==> config.mk <==
export PLATFORM = asap7
export DESIGN_NAME = output_decoding
export DESIGN_NICKNAME = d
export VERILOG_FILES = /design/src/rtl/output_decoding.sv
export SDC_FILE = /design/constraint.sdc
export NUM_CORES = 1
export LEC_CHECK = 0
export CAP_MARGIN = 15
export CORE_MARGIN = 2
export CORE_UTILIZATION = 50
export CORNER = TC
export CTS_CLUSTER_DIAMETER = 40
export DETAILED_ROUTE_END_ITERATION = 16
export DONT_BUFFER_PORTS = 1
export PLACE_DENSITY = 0.68
export REMOVE_ABC_BUFFERS = 1
export SLEW_MARGIN = 15
export SYNTH_ARGS = -nofsm -noshare
export SYNTH_HDL_FRONTEND = slang
export SYNTH_SLANG_ARGS = --single-unit
==> constraint.sdc <==
# times in ps, capacitances in fF
create_clock -name clk -period 490 [get_ports clk]
set_input_delay 49 -clock clk [delete_from_list [all_inputs] [get_ports clk]]
set_output_delay 49 -clock clk [all_outputs]
set_load 0.5 [all_outputs]
==> src/rtl/output_decoding.sv <==
// Output decoding for the sign/magnitude multiplier. This is a 2-stage elastic pipeline
// that turns an unsigned product magnitude plus the XOR of the operand signs into a two's-complement result.
module output_decoding #(
  parameter int unsigned WIDTH   = 8,
  parameter int unsigned MAX_MAG = 64
) (
  input  logic             clk,
  input  logic             rst_n,
  input  logic             in_valid,
  output logic             in_ready,
  input  logic [WIDTH-1:0] mag_in,
  input  logic             sign_a,
  input  logic             sign_b,
  output logic             out_valid,
  input  logic             out_ready,
  output logic [WIDTH-1:0] prod_out,
  output logic             err
);

  localparam logic [WIDTH:0] MAX_MAG_W = (WIDTH+1)'(MAX_MAG);

  logic             s1_valid;
  logic [WIDTH-1:0] s1_mag;
  logic             s1_sign;
  logic             s1_illegal;

  logic             s2_valid;
  logic [WIDTH-1:0] s2_prod;
  logic             s2_err;

  logic             s2_can_load;
  logic             s1_to_s2;
  logic             in_xfer;
  logic [WIDTH-1:0] dec_prod;

  // in_ready depends on out_ready and stage occupancy only, never on in_valid
  assign s2_can_load = !s2_valid || out_ready;
  assign s1_to_s2    = s1_valid && s2_can_load;
  assign in_ready    = !s1_valid || s2_can_load;
  assign in_xfer     = in_valid && in_ready;

  // Ones-complement with the sign as carry-in; a zero magnitude therefore never becomes negative zero
  always_comb begin
    dec_prod = '0;
    if (!s1_illegal) begin
      dec_prod = (s1_mag ^ {WIDTH{s1_sign}}) + WIDTH'(s1_sign);
    end
  end

  always_ff @(posedge clk or negedge rst_n) begin
    if (!rst_n) begin
      s1_valid   <= 1'b0;
      s1_mag     <= '0;
      s1_sign    <= 1'b0;
      s1_illegal <= 1'b0;
    end else if (in_xfer) begin
      s1_valid   <= 1'b1;
      s1_mag     <= mag_in;
      s1_sign    <= sign_a ^ sign_b;
      s1_illegal <= ({1'b0, mag_in} > MAX_MAG_W);
    end else if (s1_to_s2) begin
      s1_valid   <= 1'b0;
    end
  end

  always_ff @(posedge clk or negedge rst_n) begin
    if (!rst_n) begin
      s2_valid <= 1'b0;
      s2_prod  <= '0;
      s2_err   <= 1'b0;
    end else if (s2_can_load) begin
      s2_valid <= s1_valid;
      if (s1_valid) begin
        s2_prod <= dec_prod;
        s2_err  <= s1_illegal;
      end
    end
  end

  assign out_valid = s2_valid;
  assign prod_out  = s2_prod;
  assign err       = s2_err;

endmodule

==> results of run 1 <==
## path summary, 6_finish.rpt
check / from / end / cells past startpoint
max: s1_mag[0]$_DFFE_PN0P_ / prod_out[7]$_DFFE_PN0P_ / 4
min: out_ready / out_valid$_DFFE_PN0P_ / 2
max reg2reg: s1_mag[0]$_DFFE_PN0P_ / prod_out[7]$_DFFE_PN0P_ / 4
min reg2reg: prod_out[1]$_DFFE_PN0P_ / prod_out[1]$_DFFE_PN0P_ / 1
max in group asynchronous: rst_n / prod_out[0]$_DFFE_PN0P_ / 1
min in group asynchronous: rst_n / s1_valid$_DFFE_PN0P_ / 1
## cell type report
cell class,instances,share of cell area (%)
Inverter,13,3.07
Timing Repair Buffer,11,4.33
Clock buffer,4,1.57
Tap cell,40,6.29
Multi-Input combinational cell,58,36.8
Tie cell,21,4.96
Sequential cell,21,43.0
## power by group
group | total, uW | internal (uW) | switching, uW
logic | 36.6 | 21.0 | 15.6
clock network | 23.4 | 8.36 | 15.0
registers | 56.4 | 48.4 | 8.01
total | 116 | 77.8 | 38.7
## routing by layer
| layer | vias up | share of wire (%) |
|---|---|---|
| M7 | - | 0 |
| M6 | 0 | 0 |
| M5 | 0 | 4.2 |
| M4 | 14 | 12 |
| M3 | 50 | 46 |
| M2 | 508 | 37 |
| M1 | 357 | - |
## per-stage QoR
step	total power (uW)	setup slack (ps)
after floorplan	89.2	263
after global routing	121	250
after CTS	116	254
after global placement	92.0	260
after detailed placement	92.5	257
final	116	255
## state kept, by name (all words and copies together) (netlist names)
signal and flops:
err 1, out_valid 1, prod_out 8, s1_illegal 1
s1_mag 8, s1_sign 1, s1_valid 1
## Yosys cell counts
| master | count |
|---|---|
| TIEHIx1 | 1 |
| INVx1 | 13 |
| OA21x2 | 4 |
| AO31x2 | 1 |
| AO21x2 | 8 |
| NOR2x1 | 8 |
| OR4x1 | 1 |
| BUFx6f | 1 |
| AND2x2 | 2 |
| OAI22x1 | 8 |
| AND5x1 | 1 |
| BUFx2 | 1 |
| XNOR2x2 | 7 |
| XOR2x2 | 2 |
| AND2x4 | 1 |
| OR3x1 | 2 |
| DFFASRHQNx1 | 21 |
| OAI21x1 | 1 |
| OR2x2 | 2 |
| NAND2x1 | 3 |
| AO21x1 | 5 |
| AND3x4 | 1 |
| BUFx12f | 1 |
| BUFx3 | 1 |
| NAND2x2 | 1 |
## critical path, cell delays in order, from the launching register on
cell	delay, ps
DFFASRHQNx1	82
AND3x4	39
AND5x1	43
XNOR2x2	38
OAI22x1	14
## logic make-up (layout without fill, tap and decap cells)
group	Yosys count	in the layout	share of synthesized area, %
other	1	21	0.274
buffers and inverters	17	28	7.12
xor gates and xnor gates	9	9	9.04
DFF	21	21	49.9
AOI/OAI and AO/OA	27	27	19.9
and+or+nand+nor	22	22	13.8
## repair_timing
action                    4_1_cts  5_1_grt
hold endpoints to repair       23        8
hold buffers                    3        8
gates resized for setup         0        0
==> flow_summary.ini, run 1 <==
[grt]
busiest_layer = M2
grt_pass1_wl_um = 403
grt_start_max_net_pins = 22
gr-usage-m3_pct = 6.15
m4_usage_pct = 2.73
grt_use_m2_pct = 6.75
grt_remaining_overflow = 0
first_global_vias = 888
grt_usage_pct = 3.40

[finish]
mostFrequentLayoutCells = DFFASRHQNx1, TIEHIx1, BUFx2
stdcell_count = 168
final_cell_area_um2 = 18.5
nets = 143
drive_above_1_share_pct = 34.4
multi_input_area_um2 = 6.82
seqCellArea_um2 = 7.96
fin_util_pct = 61.7
nFillCells = 160
syn_to_final_growth_pct = 16.1
diodes = 0

[critical_path]
worstPathRequired_ps = 518
cp.arrival_ps = 263
r2r_slack_ps = 255
cp_max_fo = 5
cp-start-kind = flop
cp-end-kind = flop
crit_type = flop to flop

[clock_tree]
clock_path_buffers = 2
htreeDepth = 1
root_buffer = BUFx2
cts_tree = done
clkLatencyLatePin_ps = 47
post-cts-setup-buffer-count = 0
clkTransAtPathRegs_ps = 36
cts_buffers = 3
clock-sinks = 21

[yosys]
yosys_warnings = 1
postSynthCellCount = 97
yosysTopAreaCell = DFFASRHQNx1
synth_area_um2 = 16.0
yosysSeqAreaShare_pct = 49.9
synthTopCellsByArea = DFFASRHQNx1, OAI22x1, XNOR2x2, AO21x2, NOR2x1
ys_seq_elements = 21
yosysTopAreaCellShare_pct = 49.9
synth_cell_types = 25
avgSynthCellArea_um2 = 0.165

[timing]
worstMarginPinSlew_ps = 91.9
drv_slew = 0
clock_skew_ps = 4.06
whs_ps = 4.75
rsz0062_at_grt = false
min_period_over_period_pct = 48.0
tns_ps = 0
setup_viol = 0
slew_headroom_pct = 71.3
fmax_ghz = 4.25
fin_crit_ps = 235
hold_viol = 0

[placed_design]
dpl_cell_area_um2 = 17.4
gp_congestion = 0.499
hpwl_um = 198
placedCellCount = 153
numPortBuffers = 0

[die]
io_pins = 25
die-area_um2 = 93.1
row_count = 20
start_util_pct = 53.2
core_um2 = 30.0
die_h_um = 9.65
die_w_um = 9.65

[detailed_routing]
drt_iter0_markers = 53
vias = 929
routed_wl_um = 259
m4WireLength_um = 30
m2_length_um = 97
dr.pass1.iters = 2
drtAntennaViolNets = 0
post_drt_wl_per_cell_um = 1.54
drc_errors = 0
m3_length_um = 119
vias_per_cell = 5.53

[power_and_ir_drop]
power.density_nw_per_um2 = 6280
power.leakage_uw = 0.0104
ir_drop_uv = 3150

[flow_run]
maxCapViolations = 0

[status]
outcome = completed

[hold_path]
hold_path_class = input port to flop
(Power assumes the default switching activity.)
==> inputs of run 2 (changes only) <==
Clock period 490 ps to 240 ps, I/O delays scaled along.
==> flow_summary.ini, run 2 (synthesized netlist as in run 1, its figures left out) <==
[status]
outcome = completed

[finish]
fin_util_pct = 68.2
drive_above_1_share_pct = 45.0
stdcell_count = 191
final_cell_area_um2 = 20.5
mostFrequentLayoutCells = BUFx2, DFFASRHQNx1, TIEHIx1
nets = 166
layout_commonest_cell = BUFx2
syn_to_final_growth_pct = 28.2
diodes = 0

[critical_path]
r2r-start = s1_valid$_DFFE_PN0P_
cp_max_fo = 16
cp-start-kind = flop
worstPathRequired_ps = 272
r2r_end = s1_mag[0]$_DFFE_PN0P_
cp.arrival_ps = 263
r2r_cells = 5
r2r_slack_ps = 9
crit_start = s1_valid$_DFFE_PN0P_
cp-end-kind = flop
crit_type = flop to flop
crit_path_end = s1_mag[0]$_DFFE_PN0P_

[placed_design]
gp_congestion = 0.495
numPortBuffers = 0
hpwl_um = 201
placedCellCount = 161
dpl_cell_area_um2 = 18.1

[timing]
hold_viol = 0
tns_ps = 0
min_period_over_period_pct = 96.1
drv_slew = 0
clock_skew_ps = 4.99
worstMarginPinSlew_ps = 90.3
rsz0062_at_grt = false
setup_viol = 0
whs_ps = 5.60
slew_headroom_pct = 71.8
fin_crit_ps = 231
fmax_ghz = 4.34

[clock_tree]
clock-sinks = 21
cts_buffers = 3
htreeDepth = 1
clkTransAtPathRegs_ps = 38
root_buffer = BUFx2
clkLatencyLatePin_ps = 48
cts_tree = done
clock_path_buffers = 2
post-cts-setup-buffer-count = 0

[grt]
first_global_vias = 991
grt_start_max_net_pins = 22
grt_pass1_wl_um = 447
grt_remaining_overflow = 0
grt_usage_pct = 3.77

[detailed_routing]
m2_length_um = 97
drtAntennaViolNets = 0
routed_wl_um = 271
drc_errors = 0
post_drt_wl_per_cell_um = 1.42
drt_iter0_markers = 18
m4WireLength_um = 30
vias = 1008
dr.pass1.iters = 3
m3_length_um = 127
vias_per_cell = 5.28

[die]
core_um2 = 30.0
start_util_pct = 53.2
die_w_um = 9.65
die_h_um = 9.65
row_count = 20
die-area_um2 = 93.1
io_pins = 25

[power_and_ir_drop]
power.density_nw_per_um2 = 13100
power.leakage_uw = 0.0127
combPwrFrac_pct = 35.6
p_sw_share_pct = 31.3
internal_power_uw = 185
ir_drop_uv = 6940
power_switching_uw = 84.2
clock_power_share_pct = 23.3
seqPwrFrac_pct = 41.1

[hold_path]
hold_path_class = input port to flop

[flow_run]
maxCapViolations = 0
[run 2: cell types whose count changed in the layout (fill, tap and decap cells not counted)]
| cell | change |
|---|---|
| BUFx2 | +14 |
| OR3x2 | +1 |
| BUFx10 | +1 |
| BUFx3 | +8 |
| OR3x1 | -1 |
[run 2: final cells by class]
| cell class | instances | area, um2 |
|---|---|---|
| fillers | 163 | 9.56 |
| flip-flops and latches | 21 | 7.96 |
| multi-input cells | 58 | 6.84 |
| repair buffers | 34 | 2.60 |
| well taps | 40 | 1.17 |
| tie cells | 21 | 0.919 |
| inverters | 13 | 0.569 |
| clock buffers | 4 | 0.423 |
[run 2: worst min path at each step]
stage	from	end	slack, ps	cells after the start
6_report	in_valid	s1_valid$_DFFE_PN0P_	6	4
3_3_place_gp	rst_n	err$_DFFE_PN0P_	3	0
4_1_cts	in_valid	s1_valid$_DFFE_PN0P_	3	4
5_1_grt	in_valid	s1_valid$_DFFE_PN0P_	4	4
3_5_place_dp	rst_n	err$_DFFE_PN0P_	3	0
2_1_floorplan	rst_n	err$_DFFE_PN0P_	3	0
[run 2: per-layer routing]
| metal | part of all wire (%) | vias up | track usage, % |
|---|---|---|---|
| M4 | 11 | 15 | 2.19 |
| M7 | 0 | - | 0 |
| M2 | 36 | 539 | 7.49 |
| M6 | 0 | 0 | 0 |
| M5 | 5.9 | 0 | 1.72 |
| M1 | - | 403 | - |
| M3 | 47 | 51 | 7.13 |
[run 2: through the flow]
stage               setup slack (ps)  total power [uW]
global placement                28.2               195
detailed placement              25.3               196
floorplan                       12.5               182
finish                          9.32               269
CTS                             5.82               270
global route                    3.28               278
[run 2: what timing repair did]
item,4_1_cts,5_1_grt
hold endpoints to repair,33,0
hold buffers,26,0
setup endpoints to repair,0,3
resized for setup,0,1
[run 2: power groups by stage]
stage / Clock, uW / Sequential, uW / Combinational (uW)
after floorplan: 0 / 116 / 66.0
after global placement: 0 / 113 / 82.0
after detailed placement: 0 / 114 / 82.6
after CTS: 63.0 / 111 / 96.1
after global routing: 65.8 / 112 / 101
final: 62.6 / 111 / 95.6
[run 2: worst max-delay path: stages, from the launching register on]
cell,delay [ps]
DFFASRHQNx1,76
OR3x2,50
AND2x4,34
NOR2x1,14
AO21x2,18
BUFx2,17
==> inputs of run 3 (changes only) <==
Settings changed: MAX_ROUTING_LAYER set to M5.
==> flow_summary.ini, run 3 (synthesized netlist as in run 1, its figures left out) <==
[status]
outcome = completed

[detailed_routing]
m3_length_um = 120
post_drt_wl_per_cell_um = 1.43
drc_errors = 0
m4WireLength_um = 34
vias_per_cell = 5.51
dr.pass1.iters = 2
vias = 1057
routed_wl_um = 274
m2_length_um = 98
drtAntennaViolNets = 0
drt_iter0_markers = 34

[power_and_ir_drop]
seqPwrFrac_pct = 41.0
power.density_nw_per_um2 = 13100
combPwrFrac_pct = 35.8
ir_drop_uv = 8030
power.leakage_uw = 0.0127
clock_power_share_pct = 23.2
finalPower_uw = 269
internal_power_uw = 185
p_sw_share_pct = 31.4
power_switching_uw = 84.5

[timing]
rsz0062_at_grt = false
slew_headroom_pct = 72.0
worst_slack_ps = 11.0
hold_viol = 0
setup_viol = 0
min_period_over_period_pct = 95.4
worstMarginPinSlew_ps = 89.5
drv_slew = 0
fmax_ghz = 4.37
tns_ps = 0
clock_skew_ps = 4.96
fin_crit_ps = 229

[critical_path]
cp-start-kind = flop
cp.arrival_ps = 261
cp_max_fo = 16
crit_type = flop to flop
cp-end-kind = flop
worstPathRequired_ps = 272

[clock_tree]
clock_path_buffers = 2
root_buffer = BUFx2
cts_buffers = 3
htreeDepth = 1
post_cts_resized = 0
clock-sinks = 21
cts_tree = done
clkTransAtPathRegs_ps = 38
clkLatencyLatePin_ps = 48

[finish]
final_cell_area_um2 = 20.5
drive_above_1_share_pct = 44.7
seqCellArea_um2 = 7.96
layout_commonest_cell = BUFx2
diodes = 0
multi_input_area_um2 = 6.82
fin_util_pct = 68.4
syn_to_final_growth_pct = 28.7
nets = 167
nFillCells = 158
mostFrequentLayoutCells = BUFx2, DFFASRHQNx1, TIEHIx1

[die]
core_um2 = 30.0
io_pins = 25
row_count = 20
die_w_um = 9.65
die-area_um2 = 93.1
start_util_pct = 53.2
die_h_um = 9.65

[placed_design]
gp_congestion = 0.552
numPortBuffers = 0
dp_slack_ps = 25.4
dpl_cell_area_um2 = 18.1
hpwl_um = 203

[grt]
first_global_vias = 970
grt_pass1_wl_um = 458
grt_remaining_overflow = 0
grt_start_max_net_pins = 22
grt_usage_pct = 4.92

[flow_run]
maxCapViolations = 0

[hold_path]
hold_path_class = input port to flop
run 3: metal layers:
| metal | vias to the layer above | part of all wire, % | GRT usage, % |
|---|---|---|---|
| M1 | 405 | - | - |
| M7 | - | 0 | - |
| M4 | 16 | 12 | 2.37 |
| M2 | 575 | 36 | 8.08 |
| M6 | 0 | 0 | - |
| M3 | 61 | 44 | 6.49 |
| M5 | 0 | 7.7 | 1.81 |
run 3: area by class of cell:
| class | count | area share [%] |
|---|---|---|
| Timing Repair Buffer | 35 | 13.1 |
| Clock buffer | 4 | 2.06 |
| Multi-Input combinational cell | 58 | 33.2 |
| Tie cell | 21 | 4.47 |
| Inverter | 13 | 2.77 |
| Sequential cell | 21 | 38.8 |
| Tap cell | 40 | 5.68 |
run 3: final timing paths:
check / cells past startpoint / to / start / slack (ps)
max in group asynchronous: 3 / prod_out[0]$_DFFE_PN0P_ / rst_n / 201
max reg2reg: 5 / s1_mag[2]$_DFFE_PN0P_ / s1_valid$_DFFE_PN0P_ / 11
min in group asynchronous: 3 / s1_illegal$_DFFE_PN0P_ / rst_n / 13
max: 5 / s1_mag[2]$_DFFE_PN0P_ / s1_valid$_DFFE_PN0P_ / 11
min: 4 / s1_valid$_DFFE_PN0P_ / in_valid / 6
min reg2reg: 1 / prod_out[3]$_DFFE_PN0P_ / prod_out[3]$_DFFE_PN0P_ / 54
run 3: critical path, cell delays in order (launching register included):
cell	delay, ps
DFFASRHQNx1	72
OR3x1	50
AND2x4	40
NOR2x1	14
AO21x2	18
BUFx2	17
run 3: through the flow:
step           std cells  hold slack, ps
2_1_floorplan        113            2.84
3_3_place_gp         161            3.37
3_5_place_dp         161            3.30
4_1_cts              191            4.25
5_1_grt              192            4.87
6_report             192            6.00
run 3: repair_timing:
item | 4_1_cts | 5_1_grt
hold buffers | 26 | 0
hold endpoints to repair | 33 | 0
setup buffers | 0 | 1
endpoints found under the setup margin | 0 | 2
run 3: power groups by stage:
stage                     Sequential, uW  Combinational, uW  Clock [uW]
after CTS                            111               96.5        62.7
after detailed placement             114               82.9           0
after global routing                 112                101        65.0
after global placement               113               82.0           0
after floorplan                      116               66.0           0
final                                110               96.4        62.6
